Note: the PDK is modified. The flow below ran on ASAP7 with modified .lib files, in which the cells' delays, pin capacitances and power were randomly rescaled. The results are therefore not those of the original ASAP7. The other PDK files (.lef, .gds, wire RC) are unchanged.

<file path="src/rtl/pipeline_valid_delay_if.sv">
// pipeline_valid_delay_if
//   Groups the stream and control signals of pipeline_valid_delay.
//   slave  : the delay line (consumes EN/FLUSH/in_valid/in, drives the rest)
//   master : the environment driving it
//   Signals:
//     EN        downstream advance / output-side ready
//     FLUSH     synchronous clear of all valid bits
//     in_valid  input payload valid
//     in        input payload (WIDTH bits)
//     in_ready  input captured at this edge if in_valid=1
//     out_valid valid bit of stage 0
//     out       payload of stage 0
//     count     number of valid stages
interface pipeline_valid_delay_if #(
  parameter int WIDTH  = 32,
  parameter int CYCLES = 1
);
  localparam int CNT_W = (CYCLES > 0) ? $clog2(CYCLES + 1) : 1;

  logic             EN;
  logic             FLUSH;
  logic             in_valid;
  logic [WIDTH-1:0] in;
  logic             in_ready;
  logic             out_valid;
  logic [WIDTH-1:0] out;
  logic [CNT_W-1:0] count;

  modport slave  (input  EN, FLUSH, in_valid, in,
                  output in_ready, out_valid, out, count);
  modport master (output EN, FLUSH, in_valid, in,
                  input  in_ready, out_valid, out, count);
endinterface

</file>
<file path="src/rtl/pipeline_valid_delay.sv">
// pipeline_valid_delay
//   Delays a WIDTH-bit payload by CYCLES register stages, carrying a valid
//   bit per stage. Supports flush, synchronous reset, an occupancy count and
//   an optional bubble-collapsing mode in which stalled entries advance into
//   empty slots.
//   Ports:
//     CLK  clock, rising edge
//     RST  synchronous active-high reset (overrides everything)
//     bus  pipeline_valid_delay_if.slave (EN, FLUSH, in_valid, in,
//          in_ready, out_valid, out, count)
//   Stage CYCLES-1 is the input side, stage 0 drives the outputs directly.
module pipeline_valid_delay #(
  parameter int               CYCLES    = 1,
  parameter int               WIDTH     = 32,
  parameter bit               COLLAPSE  = 1'b0,
  parameter logic [WIDTH-1:0] RESET_VAL = '0
) (
  input logic                   CLK,
  input logic                   RST,
  pipeline_valid_delay_if.slave bus
);

  localparam int CNT_W = (CYCLES > 0) ? $clog2(CYCLES + 1) : 1;

  generate
    if (CYCLES == 0) begin : g_pass
      // No state: clock and reset are deliberately unused here.
      logic unused_clk_rst;
      assign unused_clk_rst = CLK ^ RST;

      assign bus.out       = bus.in;
      assign bus.out_valid = bus.in_valid & ~bus.FLUSH;
      assign bus.in_ready  = bus.EN & ~bus.FLUSH;
      assign bus.count     = '0;
    end else begin : g_pipe
      logic [CYCLES-1:0] vld_q;
      logic [CYCLES-1:0] vld_d;
      logic [CYCLES-1:0] rdy;
      logic [WIDTH-1:0]  dat_q [CYCLES];
      logic [WIDTH-1:0]  dat_d [CYCLES];

      function automatic logic [CNT_W-1:0] popcount(input logic [CYCLES-1:0] v);
        logic [CNT_W-1:0] n;
        n = '0;
        for (int i = 0; i < CYCLES; i++) begin
          n = n + CNT_W'(v[i]);
        end
        return n;
      endfunction

      // Ready chain from the output side upward. Lock-step: every stage moves
      // only on EN. Collapsing: a stage may also move when it or any stage
      // below it is empty, which squeezes bubbles out under stall.
      always_comb begin : ready_chain
        logic acc;
        acc = bus.EN;
        rdy = '0;
        for (int i = 0; i < CYCLES; i++) begin
          if (COLLAPSE) acc = acc | ~vld_q[i];
          rdy[i] = acc;
        end
      end

      always_comb begin
        vld_d = vld_q;
        dat_d = dat_q;
        for (int i = 0; i < CYCLES - 1; i++) begin
          if (rdy[i]) begin
            vld_d[i] = vld_q[i+1];
            dat_d[i] = dat_q[i+1];
          end
        end
        if (rdy[CYCLES-1]) begin
          vld_d[CYCLES-1] = bus.in_valid;
          dat_d[CYCLES-1] = bus.in;
        end
        // Payloads still move on flush; only the valid bits matter afterwards.
        if (bus.FLUSH) vld_d = '0;
      end

      // Stage registers
      always_ff @(posedge CLK) begin
        if (RST) begin
          vld_q <= '0;
          for (int i = 0; i < CYCLES; i++) dat_q[i] <= RESET_VAL;
        end else begin
          vld_q <= vld_d;
          for (int i = 0; i < CYCLES; i++) dat_q[i] <= dat_d[i];
        end
      end

      assign bus.in_ready  = rdy[CYCLES-1] & ~bus.FLUSH;
      assign bus.out_valid = vld_q[0];
      assign bus.out       = dat_q[0];
      assign bus.count     = popcount(vld_q);
    end
  endgenerate

endmodule

</file>
<file path="src/flat_wrapper.sv">
// flat-port wrapper written by rule: the top's interface ports become plain ports
module pipeline_valid_delay_flat 
#(
  parameter int               CYCLES    = 1,
  parameter int               WIDTH     = 32,
  parameter bit               COLLAPSE  = 1'b0,
  parameter logic [WIDTH-1:0] RESET_VAL = '0
)
  (CLK, RST, bus_EN, bus_FLUSH, bus_in_valid, bus_in, bus_in_ready, bus_out_valid, bus_out, bus_count);
  pipeline_valid_delay_if #(.WIDTH(WIDTH), .CYCLES(CYCLES)) bus_i ();
  input logic CLK;
  input logic RST;
  input wire logic [$bits(bus_i.EN)-1:0] bus_EN;
  input wire logic [$bits(bus_i.FLUSH)-1:0] bus_FLUSH;
  input wire logic [$bits(bus_i.in_valid)-1:0] bus_in_valid;
  input wire logic [$bits(bus_i.in)-1:0] bus_in;
  output wire logic [$bits(bus_i.in_ready)-1:0] bus_in_ready;
  output wire logic [$bits(bus_i.out_valid)-1:0] bus_out_valid;
  output wire logic [$bits(bus_i.out)-1:0] bus_out;
  output wire logic [$bits(bus_i.count)-1:0] bus_count;
  assign bus_i.EN = bus_EN;
  assign bus_i.FLUSH = bus_FLUSH;
  assign bus_i.in_valid = bus_in_valid;
  assign bus_i.in = bus_in;
  assign bus_in_ready = bus_i.in_ready;
  assign bus_out_valid = bus_i.out_valid;
  assign bus_out = bus_i.out;
  assign bus_count = bus_i.count;
  pipeline_valid_delay #(.CYCLES(CYCLES), .WIDTH(WIDTH), .COLLAPSE(COLLAPSE), .RESET_VAL(RESET_VAL)) u_core (.CLK(CLK), .RST(RST), .bus(bus_i));
endmodule
</file>
<file path="config.mk">
export PLATFORM = asap7
export DESIGN_NAME = pipeline_valid_delay_flat
export DESIGN_NICKNAME = d
export VERILOG_FILES = /design/src/rtl/pipeline_valid_delay_if.sv /design/src/rtl/pipeline_valid_delay.sv /design/src/flat_wrapper.sv
export SDC_FILE = /design/constraint.sdc
export NUM_CORES = 1
export LEC_CHECK = 0
export BC_NLDM_LIB_FILES = /design/modified/asap7sc7p5t_AO_RVT_FF_nldm_211120.lib /design/modified/asap7sc7p5t_INVBUF_RVT_FF_nldm_220122.lib /design/modified/asap7sc7p5t_OA_RVT_FF_nldm_211120.lib /design/modified/asap7sc7p5t_SIMPLE_RVT_FF_nldm_211120.lib /design/modified/asap7sc7p5t_SEQ_RVT_FF_nldm_220123.lib
export BUFFER_PORTS_ARGS = -buffer_cell BUFx2_ASAP7_75t_R
export CORE_UTILIZATION = 35
export CORNER = BC
export DETAILED_ROUTE_END_ITERATION = 16
export PLACE_DENSITY = 0.73
export RECOVER_POWER = 50
export SYNTH_ARGS = -nofsm -noshare
export SYNTH_HDL_FRONTEND = slang
export SYNTH_SLANG_ARGS = --single-unit
</file>
<file path="constraint.sdc">
# times in ps, capacitances in fF
create_clock -name CLK -period 130 [get_ports CLK]
set_clock_uncertainty 10 [all_clocks]
set_input_delay 13 -clock CLK [delete_from_list [all_inputs] [get_ports CLK]]
set_output_delay 13 -clock CLK [all_outputs]
set_load 1 [all_outputs]
</file>
<file path="asap7_excerpts/config.mk">
# Some lines of asap7/config.mk
# A value set with ?= is a default, which the design's own settings replace.
export DONT_USE_CELLS          = *x1p*_ASAP7* *xp*_ASAP7*
export DONT_USE_CELLS          += SDF* ICG*
export IO_PLACER_H             ?= M4
export IO_PLACER_V             ?= M5
export PLACE_DENSITY ?= 0.60
export MIN_ROUTING_LAYER       ?= M2
export MIN_CLK_ROUTING_LAYER   ?= M4
export MAX_ROUTING_LAYER       ?= M7
</file>
<file path="asap7_excerpts/tech.lef">
# Some lines of asap7/lef/asap7_tech_1x_201209.lef
LAYER M1
  TYPE ROUTING ;
  DIRECTION VERTICAL ;
  PITCH 0.036 ;
  WIDTH 0.018 ;
END M1
LAYER M2
  TYPE ROUTING ;
  DIRECTION HORIZONTAL ;
  WIDTH 0.018 ;
  PITCH 0.045 0.036 ;
END M2
LAYER M3
  TYPE ROUTING ;
  DIRECTION VERTICAL ;
  PITCH 0.036 ;
  WIDTH 0.018 ;
END M3
LAYER M4
  TYPE ROUTING ;
  DIRECTION HORIZONTAL ;
  PITCH 0.048 ;
  WIDTH 0.024 ;
END M4
LAYER M5
  TYPE ROUTING ;
  DIRECTION VERTICAL ;
  PITCH 0.048 ;
  WIDTH 0.024 ;
END M5
LAYER M6
  TYPE ROUTING ;
  DIRECTION HORIZONTAL ;
  PITCH 0.064 ;
  WIDTH 0.032 ;
END M6
LAYER M7
  TYPE ROUTING ;
  DIRECTION VERTICAL ;
  PITCH 0.064 ;
  WIDTH 0.032 ;
  TYPE ROUTING ;
  DIRECTION VERTICAL ;
END M7
# Some lines of asap7/lef/asap7sc7p5t_28_R_1x_220121a.lef
SITE asap7sc7p5t
  CLASS CORE ;
  SIZE 0.054 BY 0.270 ;
END asap7sc7p5t
</file>
<file path="asap7_excerpts/setRC.tcl">
# Some lines of asap7/setRC.tcl
# Resistance in kohm and capacitance in fF, per um of wire. Final timing uses extracted values instead.
set_layer_rc -layer M2 -resistance 4.62311E-02 -capacitance 1.84542E-01
set_layer_rc -layer M3 -resistance 3.63251E-02 -capacitance 1.53955E-01
set_layer_rc -layer M4 -resistance 2.03083E-02 -capacitance 1.89434E-01
set_layer_rc -layer M5 -resistance 1.93005E-02 -capacitance 1.71593E-01
set_layer_rc -layer M6 -resistance 1.18619E-02 -capacitance 1.76146E-01
set_layer_rc -layer M7 -resistance 1.25311E-02 -capacitance 1.47030E-01
set_wire_rc -signal -resistance 3.23151E-02 -capacitance 1.73323E-01
set_wire_rc -clock -resistance 5.13971E-02 -capacitance 1.44549E-01
</file>
<file path="asap7_excerpts/modified/cells.lib">
/* modified .lib: these are not the original PDK's values */
/* An excerpt, not the whole library; the values are the modified ones that the flow read. It holds,
   for a selection of cell families, the type with the most total area after synthesis of run 1.
   Some cells of the worst setup path after synthesis of run 1 are included. Delay tables are given
   for some arcs of that path, cut to the rows and columns near its slews and loads. The other
   tables are samples, cut to their first index points. Units and nominal conditions, the same in
   each file, are given once. Everything else is left out. */
/* /design/modified/asap7sc7p5t_INVBUF_RVT_FF_nldm_220122.lib (modified) */
library (asap7sc7p5t_INVBUF_RVT_FF_nldm_211120) {
  delay_model : table_lookup;
  capacitive_load_unit (1,ff);
  leakage_power_unit : "1pW";
  time_unit : "1ps";
  voltage_unit : "1V";
  input_threshold_pct_fall : 50;
  input_threshold_pct_rise : 50;
  nom_voltage : 0.77;
  output_threshold_pct_fall : 50;
  output_threshold_pct_rise : 50;
  slew_lower_threshold_pct_fall : 10;
  slew_lower_threshold_pct_rise : 10;
  slew_upper_threshold_pct_fall : 90;
  slew_upper_threshold_pct_rise : 90;
  lu_table_template (delay_template_7x7_x1) {
    variable_1 : input_net_transition;
    variable_2 : total_output_net_capacitance;
  }
  cell (BUFx12f_ASAP7_75t_R) {
    area : 0.26244;
    leakage_power () {
      value : 793.227;
    }
    pin (Y) {
      direction : output;
      function : "A";
      timing () {
        related_pin : "A";
        timing_sense : positive_unate;
        timing_type : combinational;
        cell_fall (delay_template_7x7_x1) {
          index_1 ("10, 20, 40");
          index_2 ("5.76, 11.52, 23.04");
          values ( \
            "18.0112, 20.2839, 24.1016", \
            "21.9241, 24.2143, 28.0547", \
            "27.5916, 29.9992, 33.9667" \
          );
        }
      }
    }
    pin (A) {
      direction : input;
      capacitance : 2.26352;
      rise_capacitance : 2.26352;
      fall_capacitance : 2.25931;
    }
  }
  cell (BUFx6f_ASAP7_75t_R) {
    area : 0.1458;
    pin (Y) {
      direction : output;
      function : "A";
      timing () {
        related_pin : "A";
        timing_sense : positive_unate;
        timing_type : combinational;
        cell_fall (delay_template_7x7_x1) {
          index_1 ("5, 10");
          index_2 ("5.76, 11.52");
          values ( \
            "17.2809, 20.8438", \
            "19.4793, 23.0685" \
          );
        }
      }
    }
    pin (A) {
      direction : input;
      capacitance : 1.15985;
      rise_capacitance : 1.15985;
      fall_capacitance : 1.15677;
    }
  }
  cell (INVx1_ASAP7_75t_R) {
    area : 0.04374;
    leakage_power () {
      value : 33.5947;
    }
    pin (Y) {
      direction : output;
      function : "!A";
      timing () {
        related_pin : "A";
        timing_sense : negative_unate;
        timing_type : combinational;
        cell_rise (delay_template_7x7_x1) {
          index_1 ("5, 10");
          index_2 ("0.72, 1.44, 2.88");
          values ( \
            "5.61139, 7.74504, 11.9231", \
            "7.20825, 9.56193, 13.7211" \
          );
        }
      }
    }
    pin (A) {
      direction : input;
      capacitance : 0.581159;
      rise_capacitance : 0.581126;
      fall_capacitance : 0.581159;
    }
  }
}
/* /design/modified/asap7sc7p5t_OA_RVT_FF_nldm_211120.lib (modified) */
library (asap7sc7p5t_OA_RVT_FF_nldm_211120) {
  lu_table_template (delay_template_7x7_x1) {
    variable_1 : input_net_transition;
    variable_2 : total_output_net_capacitance;
  }
  power_lut_template (power_template_7x7_x1) {
    variable_1 : input_transition_time;
    variable_2 : total_output_net_capacitance;
  }
  cell (OA21x2_ASAP7_75t_R) {
    area : 0.10206;
    leakage_power () {
      value : 113.657;
    }
    pin (Y) {
      direction : output;
      function : "(A1 * B) + (A2 * B)";
      timing () {
        related_pin : "A2";
        timing_sense : positive_unate;
        timing_type : combinational;
        cell_rise (delay_template_7x7_x1) {
          index_1 ("5, 10, 20");
          index_2 ("1.44, 2.88");
          values ( \
            "24.0386, 28.0508", \
            "26.2163, 30.2279", \
            "30.5237, 34.5249" \
          );
        }
      }
      internal_power () {
        related_pin : "B";
        when : "(!A1 * A2)";
        rise_power (power_template_7x7_x1) {
          index_1 ("5, 10, 20");
          index_2 ("1.44, 2.88");
          values ( \
            "0.187935, 0.196632", \
            "0.182828, 0.190948", \
            "0.178712, 0.184522" \
          );
        }
      }
    }
    pin (A1) {
      direction : input;
      capacitance : 0.544154;
      rise_capacitance : 0.536906;
      fall_capacitance : 0.544154;
    }
    pin (A2) {
      direction : input;
      capacitance : 0.570671;
      rise_capacitance : 0.570671;
      fall_capacitance : 0.57061;
    }
    pin (B) {
      direction : input;
      capacitance : 0.559962;
      rise_capacitance : 0.559962;
      fall_capacitance : 0.553742;
    }
  }
}
/* /design/modified/asap7sc7p5t_SIMPLE_RVT_FF_nldm_211120.lib (modified) */
library (asap7sc7p5t_SIMPLE_RVT_FF_nldm_250407) {
  lu_table_template (delay_template_7x7) {
    variable_1 : input_net_transition;
    variable_2 : total_output_net_capacitance;
  }
  power_lut_template (power_template_7x7) {
    variable_1 : input_transition_time;
    variable_2 : total_output_net_capacitance;
  }
  cell (AND2x2_ASAP7_75t_R) {
    area : 0.08748;
    cell_leakage_power : 144.395;
    leakage_power () {
      value : 144.395;
    }
    pin (Y) {
      direction : output;
      function : "(A * B)";
      timing () {
        related_pin : "A";
        timing_sense : positive_unate;
        timing_type : combinational;
        cell_rise (delay_template_7x7) {
          index_1 ("5, 10, 20");
          index_2 ("1.44, 2.88");
          values ( \
            "18.3248, 21.4625", \
            "19.5479, 22.6826", \
            "21.7308, 24.8821" \
          );
        }
      }
      internal_power () {
        related_pin : "B";
        rise_power (power_template_7x7) {
          index_1 ("5, 10");
          index_2 ("1.44, 2.88");
          values ( \
            "0.77959, 0.805623", \
            "0.767802, 0.790557" \
          );
        }
      }
    }
    pin (A) {
      direction : input;
      capacitance : 0.41849;
      rise_capacitance : 0.41849;
      fall_capacitance : 0.410135;
    }
    pin (B) {
      direction : input;
      capacitance : 0.426988;
      rise_capacitance : 0.426343;
      fall_capacitance : 0.426988;
    }
  }
  cell (NOR2x1_ASAP7_75t_R) {
    area : 0.08748;
    cell_leakage_power : 48.1665;
    leakage_power () {
      value : 48.1665;
    }
    pin (Y) {
      direction : output;
      function : "(!A * !B)";
      timing () {
        related_pin : "A";
        timing_sense : negative_unate;
        timing_type : combinational;
        cell_rise (delay_template_7x7) {
          index_1 ("10, 20");
          index_2 ("0.72, 1.44");
          values ( \
            "8.74522, 10.8752", \
            "10.4608, 13.0003" \
          );
        }
      }
    }
    pin (A) {
      direction : input;
      capacitance : 1.1657;
      rise_capacitance : 1.12644;
      fall_capacitance : 1.1657;
    }
    pin (B) {
      direction : input;
      capacitance : 1.18148;
      rise_capacitance : 1.18148;
      fall_capacitance : 1.17939;
    }
  }
}
/* /design/modified/asap7sc7p5t_SEQ_RVT_FF_nldm_220123.lib (modified) */
library (asap7sc7p5t_SEQ_RVT_FF_nldm_220123) {
  lu_table_template (delay_template_7x7) {
    variable_1 : input_net_transition;
    variable_2 : total_output_net_capacitance;
  }
  power_lut_template (passive_power_template_7x1) {
    variable_1 : input_transition_time;
  }
  cell (DFFHQNx1_ASAP7_75t_R) {
    area : 0.2916;
    leakage_power () {
      value : 233.582;
    }
    pin (QN) {
      direction : output;
      function : "IQN";
      timing () {
        related_pin : "CLK";
        timing_sense : non_unate;
        timing_type : rising_edge;
        cell_rise (delay_template_7x7) {
          index_1 ("5, 10");
          index_2 ("0.72, 1.44, 2.88");
          values ( \
            "35.1051, 38.5696, 44.2342", \
            "36.7409, 40.1641, 45.8351" \
          );
        }
      }
    }
    pin (CLK) {
      direction : input;
      capacitance : 0.417608;
      rise_capacitance : 0.413959;
      fall_capacitance : 0.417608;
      internal_power () {
        when : "(!D * !QN)";
        fall_power (passive_power_template_7x1) {
          index_1 ("5, 10, 20");
          values ( \
            "0.861327, 0.854374, 0.848186" \
          );
        }
      }
    }
    pin (D) {
      direction : input;
      capacitance : 0.49708;
      rise_capacitance : 0.49708;
      fall_capacitance : 0.495405;
    }
    ff (IQN,IQNN) {
      clocked_on : "CLK";
      next_state : "!D";
    }
  }
}
</file>
The following results are with the modified .lib, not the original.
# --- After elaboration in Yosys (flattened, before gate mapping) ---
# Index checks and enable logic that the tools add are counted.
# W data, S select, Z words.
totals:
  reg_bits: 33
  input_bits: 37
  out_inout_bits: 35
  elab_cells: 5
classes:
  n_bitwise: 2
  n_reduce_logical: 1
op_table:
  columns: ["cell", "count"]
  rows:
  - ["$reduce_or A2 Y1", 1]
  - ["$and A1 B1 Y1", 1]
  - ["$not A1 Y1", 1]

# --- Longest topological paths before layout ---
# Gate-level depths: netlist of run 1.
logic_depth:
  depth_word: 2
  mapped_depth: 4
  depth_no_buf: 2

# --- Worst setup path before layout of run 1 ---
# OpenSTA, ideal clock, no wires.
synth_timing:
  path_kind: "input to register"
  start: "input port bus_EN"
  end: "register u_core.g_pipe.dat_q (netlist bit u_core.bus.out[0])"
  setup_time_ps: 16.0
  arrival_time_ps: 85.9
  required_time_ps: 104.0
  setup_slack_ps: 18.0
  cell_stages: 4
  path_buffers: 2
  path_cell_list: "BUFx6f BUFx12f NOR2x1 OA21x2"
synth_rtl:
  columns: ["element", "line_no", "text"]
  rows:
  - ["start: declaration", "flat_wrapper.sv:13", "input wire logic [$bits(bus_i.EN)-1:0] bus_EN;"]
  - ["end: declaration", "pipeline_valid_delay.sv:39", "logic [WIDTH-1:0] dat_q [CYCLES];"]

# --- Worst setup path after layout of run 1 ---
layout_timing:
  start: "register u_core.g_pipe.dat_q (netlist bit u_core.bus.out[31])"
  end: "output port bus_out[31]"
layout_rtl:
  columns: ["element", "line_no", "text"]
  rows:
  - ["end: declaration", "flat_wrapper.sv:19", "output wire logic [$bits(bus_i.out)-1:0] bus_out;"]
# No word-level cell between the ends.

# --- Cells and area after synthesis of run 1, for the excerpt's cell types ---
synth_cells_by_type:
  columns: ["cell_type", "count", "total_area_um2"]
  rows:
  - ["DFFHQNx1", 33, 9.623]
  - ["OA21x2", 32, 3.266]
  - ["AND2x2", 34, 2.974]
  - ["NOR2x1", 33, 2.887]
  - ["INVx1", 35, 1.531]
  - ["BUFx12f", 3, 0.787]
  - ["BUFx6f", 1, 0.146]
  - ["types not in the excerpt (3)", 8, 0.642]
  - ["all cells", 179, 21.855]

# --- Cell delays on the worst setup path before layout of run 1 ---
# OpenSTA, ideal clock, no wires.
synth_launch:
  path_kind: "input to register"
  input_arrival_ps: 13.0
synth_arcs:
  columns: ["cell_type", "pins", "edge_in_out", "in_slew_ps", "load_cap_fF", "arc_delay_ps", "out_arrival_ps"]
  rows:
  - ["BUFx6f", "A->Y", "fall->fall", 0.0, 9.67, 17.5, 30.5]
  - ["BUFx12f", "A->Y", "fall->fall", 15.1, 11.66, 22.3, 52.8]
  - ["NOR2x1", "A->Y", "fall->rise", 12.5, 0.57, 8.7, 61.5]
  - ["OA21x2", "A2->Y", "rise->rise", 12.0, 0.50, 24.4, 85.9]
synth_path_end:
  arrival_time_ps: 85.9
  required_time_ps: 104.0
  setup_slack_ps: 18.0

The following results are with the modified .lib, not the original.
==> results_dict.tcl, run 1 <==
set metrics [dict create \
    die_area_um2 98.0 \
    rsz0062_at_grt "true" \
    fmax_mhz 7120 \
    vias_per_cell 4.75 \
    hold_viol 0 \
    drt_iter0_drc 4 \
    cts_buffer_depth 2 \
    grt_max_degree 21 \
    violations "setup timing" \
    ir_drop_mv 5.67 \
    switching_share_pct 19.0 \
    critPathRequiredTime_ps 107 \
    tightest_slew_ps 56.6 \
    clk_pin_slew_ps 24 \
    antenna_left 0 \
    drive_above_1_share_pct 68.4 \
    syn_inst 179 \
    slew_viol_final 0 \
    initial_core_util_pct 36.9 \
    numCtsBuffers 5 \
    drt-wirelength-per-cell_um 1.21 \
    worstSetupEndpointType "primary output" \
    gp_congestion 0.500 \
    slowest_delay_ps 45 \
    ys_types 10 \
    p_sw_mw 0.181 \
    fin_crit_sh_pct 108 \
    fillers 319 \
    synth_top_area_cell "DFFHQNx1" \
    nNetsFinal 358 \
    slew-limit-headroom_pct 82.3 \
    worstPathArrival_ps 117 \
    netlist.area_leader.share_pct 44.0 \
    maxCapViolations 0 \
    startpoint_type "flip-flop" \
    row_count 28 \
    pwr-share-clk_pct 24.7 \
    leakage_nw 33.7 \
    area_growth_pct 57.6 \
    grt_use_total_pct 5.92 \
    finalCriticalPeriod_ps 140 \
    grt_pass1_wl_um 751 \
    cp_cell_sequence "INVx1 > BUFx3" \
    p_int_mw 0.773 \
    ctsRootBufferMaster "BUFx2" \
    hpwlAfterDp_um 316 \
    vias 1787 \
    holdWs_ps 6.70 \
    core-area_um2 59.2 \
    drc_errors 0 \
    io_buffers 71 \
    avgSynthCellArea_um2 0.122 \
    synth_seq_cells 33 \
    clkSinkCount 33 \
    ios 72 \
    combPwrFrac_pct 24.4 \
    drt-total-wl_um 455 \
    finalSetupViolCount 34 \
    worstHoldPathType "in2reg" \
    crit_type "reg2out" \
    grt_pass1_vias 1819 \
    cts_tree "done" \
    gr-total-overflow 0 \
    clk_latency_ps 45 \
    dieHeight_um 9.90 \
    crit_fanout 2 \
    n_antenna_cell 0 \
    synth_area_um2 21.9 \
    die_w_um 9.90 \
    powerDensity_nw_per_um2 27700 \
    syn-num-nets 216 \
    status "complete, but fails checks" \
    yosys_warnings 1 \
    seqPwrFrac_pct 50.8 \
    final.setup.worst_slack_ps -10.4 \
    htreeDepth 2 \
    firstDrtPassIters 2 \
    synth.top_cells.by_area "DFFHQNx1 (44%), OA21x2 (15%), AND2x2 (14%), NOR2x1 (13%), INVx1 (7.0%)" \
    seq_area_frac_synth_pct 44.0 \
    total_power_mw 0.954 \
    cp_slowest_cell "DFFHQNx1" \
]
## power groups by stage
| stage | Sequential (mW) | Clock, mW | Combinational (mW) |
|---|---|---|---|
| floorplan | 0.505 | 0 | 0.102 |
| global placement | 0.507 | 0 | 0.159 |
| detailed placement | 0.507 | 0 | 0.160 |
| CTS | 0.485 | 0.242 | 0.231 |
| global route | 0.486 | 0.251 | 0.243 |
| finish | 0.485 | 0.236 | 0.233 |
## registers in the layout (all words and copies together), names as in the netlist
register,count
u_core.bus.out,32
u_core.bus.out_valid,1
## placed cells by master (no fill, tap or decap)
cell type   n
AND2x2     34
OA21x2     32
BUFx3      66
NOR2x1     33
OA211x2     1
INVx1      35
BUFx12      1
BUFx6f      3
BUFx2      82
DFFHQNx1   33
## cells in the mapped netlist
cell / number
INVx1: 35
AND2x2: 34
DFFHQNx1: 33
NOR2x1: 33
OA21x2: 32
BUFx2: 6
BUFx12f: 3
BUFx3: 1
BUFx6f: 1
OA211x2: 1
## kinds of logic after synthesis
kind of cell | after synthesis | share of synthesized area, %
AOI/OAI and AO/OA | 33 | 15.5
buffers and inverters | 46 | 13.7
DFF | 33 | 44.0
and+or+nand+nor | 67 | 26.8
## per-stage QoR
stage | utilization (%) | setup slack, ps | TNS (ps) | cell area, um^2 | instances
2_1_floorplan | - | 18.0 | 0 | 21.9 | 179
3_3_place_gp | 47.8 | -9.58 | -229 | 28.3 | 304
3_5_place_dp | 47.8 | -10.2 | -258 | 28.3 | 304
4_1_cts | 57.7 | -11.8 | -287 | 34.1 | 370
5_1_grt | 58.2 | -15.6 | -438 | 34.5 | 376
6_report | 58.2 | -10.4 | -214 | 34.5 | 376
## per-layer routing
| layer | wire length, um | global-route usage [%] |
|---|---|---|
| M5 | 34 | 3.10 |
| M7 | 0 | 0 |
| M3 | 211 | 11.7 |
| M6 | 0 | 0 |
| M4 | 37 | 3.02 |
| M2 | 171 | 11.3 |
## layout make-up
class,count,area (um^2),area share (%)
Multi-Input combinational cell,100,9.24,26.8
Clock buffer,6,0.598,1.74
Inverter,35,1.53,4.44
Timing Repair Buffer,146,11.8,34.3
Sequential cell,33,9.62,27.9
Tap cell,56,1.63,4.74
## final timing paths
| kind | start | to | slack [ps] | cells past startpoint |
|---|---|---|---|---|
| hold / removal | bus_in_valid | u_core.bus.out_valid | 7 | 3 |
| hold reg to reg | u_core.bus.out[26] | u_core.bus.out[26] | 51 | 2 |
| setup reg to reg | u_core.bus.out[20] | u_core.bus.out[20] | 3 | 4 |
| setup / recovery | u_core.bus.out[31] | bus_out[31] | -10 | 2 |
## timing repair
action,in CTS,in global routing
gates cloned,0,0
endpoints found under the hold margin,33,0
gates resized for setup,34,0
setup endpoints to repair,35,34
setup buffers,28,6
hold buffers,33,0
## worst max-delay path, delay by kind of cell, from the launching register on
family | cells | cell delay [ps]
buffers and inverters | 2 | 27
DFF | 1 | 45
(Power assumes the default switching activity.)
==> run 2: changes to the inputs <==
--- a/config.mk
+++ b/config.mk
@@ -7,10 +7,12 @@
 export LEC_CHECK = 0
 export BC_NLDM_LIB_FILES = /design/modified/asap7sc7p5t_AO_RVT_FF_nldm_211120.lib /design/modified/asap7sc7p5t_INVBUF_RVT_FF_nldm_220122.lib /design/modified/asap7sc7p5t_OA_RVT_FF_nldm_211120.lib /design/modified/asap7sc7p5t_SIMPLE_RVT_FF_nldm_211120.lib /design/modified/asap7sc7p5t_SEQ_RVT_FF_nldm_220123.lib
 export BUFFER_PORTS_ARGS = -buffer_cell BUFx2_ASAP7_75t_R
-export CORE_UTILIZATION = 35
+export CELL_PAD_IN_SITES_DETAIL_PLACEMENT = 2
+export CELL_PAD_IN_SITES_GLOBAL_PLACEMENT = 2
+export CORE_UTILIZATION = 29
 export CORNER = BC
 export DETAILED_ROUTE_END_ITERATION = 16
-export PLACE_DENSITY = 0.73
+export PLACE_DENSITY = 0.92
 export RECOVER_POWER = 50
 export SYNTH_ARGS = -nofsm -noshare
 export SYNTH_HDL_FRONTEND = slang
The following results are with the modified .lib, not the original.
==> results_dict.tcl, run 2 (same netlist as run 1, synthesis figures left out) <==
set metrics [dict create \
    status "complete, but fails checks" \
    violations "setup timing" \
    drt_iter0_drc 65 \
    n_antenna_cell 0 \
    slew_viol_final 0 \
    antenna_left 0 \
    layout_common_cells "BUFx2 (86), BUFx3 (72), INVx1 (34), AND2x2 (34)" \
    clk_pin_slew_ps 26 \
    gr-total-overflow 0 \
    numCtsBuffers 5 \
    critPathRequiredTime_ps 107 \
    drt-wirelength-per-cell_um 1.64 \
    nNetsFinal 367 \
    dieHeight_um 10.7 \
    fillers 551 \
    drt-total-wl_um 643 \
    leakage_nw 35.1 \
    final.setup.worst_slack_ps -12.4 \
    fmax_mhz 7020 \
    initial_core_util_pct 30.2 \
    worstSetupEndpointType "primary output" \
    cts_buffer_depth 2 \
    ctsRootBufferMaster "BUFx2" \
    powerDensity_nw_per_um2 27600 \
    core-area_um2 72.3 \
    die_area_um2 114 \
    drc_errors 0 \
    grt_pass1_vias 2188 \
    row_count 31 \
    worstPathArrival_ps 119 \
    clk_latency_ps 46 \
    clkSinkCount 33 \
    firstDrtPassIters 2 \
    rsz0062_at_grt "true" \
    fin_crit_sh_pct 110 \
    largest_reg_flops 32 \
    multiInputGateArea_um2 9.24 \
    crit_fanout 2 \
    finalCriticalPeriod_ps 142 \
    ir_drop_mv 5.02 \
    finalSetupViolCount 36 \
    tightest_slew_ps 45.8 \
    io_buffers 71 \
    grt_use_total_pct 7.15 \
    cts_tree "done" \
    post-place-ws_ps -15.8 \
    grt_max_degree 27 \
    startpoint_type "flip-flop" \
    vias_per_cell 4.98 \
    maxCapViolations 0 \
    hold_viol 0 \
    die_w_um 10.7 \
    area_growth_pct 62.3 \
    htreeDepth 2 \
    crit_type "reg2out" \
    drive_above_1_share_pct 69.8 \
    worstHoldPathType "in2reg" \
    vias 1956 \
    gp_congestion 0.511 \
    register_area_um2 9.62 \
    hpwlAfterDp_um 385 \
    ios 72 \
    slew-limit-headroom_pct 85.7 \
    grt_pass1_wl_um 1020 \
    holdWs_ps 4.59 \
    mostFrequentLayoutCell "BUFx2" \
]
## run 2: cell type report
class | instances | share of cell area (%)
repair buffers | 155 | 35.4
flip-flops and latches | 33 | 27.1
multi-input cells | 100 | 26.1
well taps | 62 | 5.10
inverters | 35 | 4.36
clock buffers | 7 | 1.73
clock inverters | 1 | 0.206
## run 2: through the flow
| step | area, um^2 | setup TNS (ps) | cells | total power, mW | utilization (%) |
|---|---|---|---|---|---|
| CTS | 34.8 | -343 | 383 | 0.973 | 48.1 |
| global route | 35.5 | -571 | 393 | 1.01 | 49.1 |
| floorplan | 21.9 | 0 | 179 | 0.607 | - |
| finish | 35.5 | -316 | 393 | 0.978 | 49.1 |
| detailed placement | 28.3 | -312 | 309 | 0.667 | 39.2 |
| global placement | 28.3 | -257 | 309 | 0.665 | 39.2 |
## run 2: timing repair
item	CTS	global route
resized for setup	34	2
setup buffers	33	11
endpoints found under the hold margin	33	0
pin swaps	0	0
hold buffers	33	0
setup endpoints to repair	34	35
## run 2: per-layer routing
layer	GRT usage [%]	routed length, um	part of all wire, %	vias to the layer above
M5	2.55	34	5.3	0
M3	15.8	334	52	93
M4	2.96	45	7.0	44
M1	-	-	-	826
M2	13.2	228	35	993
M7	0	0	0	-
M6	0	0	0	0
## run 2: path summary, 6_finish.rpt
path              cells past startpoint              endpoint            startpoint  slack, ps
setup / recovery                      2         bus_out_valid  u_core.bus.out_valid        -12
hold / removal                        3  u_core.bus.out_valid          bus_in_valid          5
hold reg to reg                       3    u_core.bus.out[23]    u_core.bus.out[23]         66
setup reg to reg                      4  u_core.bus.out_valid  u_core.bus.out_valid         -8
## run 2: power breakdown
part	total (mW)	internal, mW	leakage, nW	switching (mW)
clock	0.246	0.129	0.678	0.117
sequential	0.485	0.475	8.29	0.0105
combinational	0.247	0.173	26.2	0.0742
## run 2: worst max-delay path, cell delays in order (launching register included)
cell	delay, ps
DFFHQNx1	45
INVx2	10
BUFx3	18
==> run 3: changes to the inputs <==
--- a/config.mk
+++ b/config.mk
@@ -9,10 +9,12 @@
 export BUFFER_PORTS_ARGS = -buffer_cell BUFx2_ASAP7_75t_R
 export CELL_PAD_IN_SITES_DETAIL_PLACEMENT = 2
 export CELL_PAD_IN_SITES_GLOBAL_PLACEMENT = 2
-export CORE_UTILIZATION = 29
+export CORE_UTILIZATION = 30
 export CORNER = BC
+export CTS_BUF_LIST = BUFx4_ASAP7_75t_R
+export CTS_CLUSTER_SIZE = 12
 export DETAILED_ROUTE_END_ITERATION = 16
-export PLACE_DENSITY = 0.92
+export PLACE_DENSITY = 0.94
 export RECOVER_POWER = 50
 export SYNTH_ARGS = -nofsm -noshare
 export SYNTH_HDL_FRONTEND = slang
The following results are with the modified .lib, not the original.
==> results_dict.tcl, run 3 (same netlist as run 1, synthesis figures left out) <==
set metrics [dict create \
    status "complete, but fails checks" \
    violations "setup timing" \
    cp_slowest_cell "DFFHQNx1" \
    finalCriticalPeriod_ps 145 \
    cts_buffer_depth 2 \
    cp.depth 2 \
    slowest_delay_ps 43 \
    crit_type "reg2out" \
    cp_top_family "flip-flops" \
    rsz0062_at_grt "true" \
    clk_pin_slew_ps 18 \
    ios 72 \
    grt_pass1_vias 2074 \
    fin_crit_sh_pct 111 \
    die_area_um2 111 \
    post-place-ws_ps -16.4 \
    utilization_pct 50.6 \
    htreeDepth 2 \
    r2r_end "u_core.bus.out_valid" \
    final.setup.worst_slack_ps -14.9 \
    ff2ff_setup_slack_ps -4 \
    vias 1949 \
    hpwlAfterDp_um 390 \
    setup_tns_ps -433 \
    worstHoldPathType "in2reg" \
    cp-endpoint "bus_out[11]" \
    tightest_slew_ps 35.5 \
    dpl_cell_area_um2 28.3 \
    initial_core_util_pct 30.8 \
    drt-total-wl_um 662 \
    maxCapViolations 0 \
    gr-total-overflow 0 \
    leakage_nw 35.5 \
    holdWs_ps 4.24 \
    drc_errors 0 \
    finalSetupViolCount 35 \
    dieHeight_um 10.5 \
    critPathRequiredTime_ps 107 \
    cts_tree "done" \
    io_buffers 71 \
    mostFrequentLayoutCell "BUFx2" \
    ctsRootBufferMaster "BUFx4" \
    largest_reg_flops 32 \
    worstSetupEndpointType "primary output" \
    hold_viol 0 \
    nNetsFinal 370 \
    grt_pass1_wl_um 999 \
    drive_above_1_share_pct 69.8 \
    n_antenna_cell 0 \
    drt-wirelength-per-cell_um 1.67 \
    clkSinkCount 33 \
    fmax_mhz 6900 \
    powerDensity_nw_per_um2 27900 \
    reg2reg_from "u_core.bus.out_valid" \
    ir_drop_mv 6.14 \
    startpoint "u_core.bus.out[11]" \
    die_w_um 10.5 \
    slew_viol_final 0 \
    gp_congestion 0.498 \
    cp_cell_sequence "INVx1 > BUFx3" \
    antenna_left 0 \
    ff2ff_path_depth 4 \
    worstPathArrival_ps 122 \
    final_cell_area_um2 35.9 \
    grt_max_degree 24 \
    drt_iter0_drc 24 \
    cp.buffers_inverters 2 \
    clk_latency_ps 51 \
    startpoint_type "flip-flop" \
    core-area_um2 71.0 \
    layout_common_cells "BUFx2 (84), BUFx3 (68), INVx1 (35)" \
    numCtsBuffers 5 \
    area_growth_pct 64.2 \
    firstDrtPassIters 2 \
    slew-limit-headroom_pct 88.9 \
    crit_fanout 2 \
    grt_use_total_pct 7.32 \
    vias_per_cell 4.92 \
    fillers 539 \
    row_count 31 \
]
## run 3: cell types whose count changed in the layout (fill, tap and decap cells not counted), sizes merged
cell,change
INV,+1
BUF,+2
## run 3: where the power goes
| group | total, mW | switching, mW | leakage (nW) | internal (mW) |
|---|---|---|---|---|
| sequential | 0.486 | 0.0108 | 8.29 | 0.475 |
| combinational | 0.252 | 0.0750 | 26.5 | 0.177 |
| clock | 0.263 | 0.115 | 0.761 | 0.148 |
| total | 1.00 | 0.201 | 35.5 | 0.800 |
## run 3: per-stage QoR
| step | std cells | power (mW) |
|---|---|---|
| 2_1_floorplan | 179 | 0.607 |
| 3_3_place_gp | 307 | 0.664 |
| 3_5_place_dp | 307 | 0.667 |
| 4_1_cts | 380 | 0.990 |
| 5_1_grt | 396 | 1.03 |
| 6_report | 396 | 1.00 |
## run 3: how the worst min path moves through the flow
stage | to | slack, ps | cells after the start | from
final | u_core.bus.out[25] | 4 | 4 | RST
after global routing | u_core.bus.out[25] | 5 | 4 | RST
after CTS | u_core.bus.out[27] | 3 | 4 | RST
after detailed placement | u_core.bus.out[15] | 48 | 3 | bus_in[15]
after global placement | u_core.bus.out[21] | 47 | 3 | bus_in[21]
after floorplan | u_core.bus.out[28] | 22 | 2 | RST
## run 3: area by class of cell
type,instances,area (um^2),area share [%]
clock buffers,6,0.612,1.71
clock inverters,2,0.117,0.325
inverters,35,1.55,4.31
multi-input cells,100,9.24,25.8
flip-flops and latches,33,9.62,26.8
well taps,62,1.81,5.04
repair buffers,158,12.9,36.1
## run 3: worst min-delay path, cell delays in order
cell    delay (ps)
BUFx2           13
INVx1            9
BUFx6f          22
OA21x2          22
## run 3: what timing repair did
item | CTS | global route
setup buffers | 30 | 16
hold buffers | 35 | 1
gates resized for setup | 34 | 1
pin swaps | 0 | 1
setup endpoints to repair | 34 | 36
hold endpoints to repair | 33 | 1
## run 3: metal layers
layer | track usage [%] | wire length, um | vias up
M1 | - | - | 832
M2 | 12.5 | 224 | 987
M7 | 0 | 0 | -
M4 | 3.20 | 50 | 41
M5 | 3.17 | 35 | 0
M3 | 16.5 | 353 | 89
M6 | 0 | 0 | 0
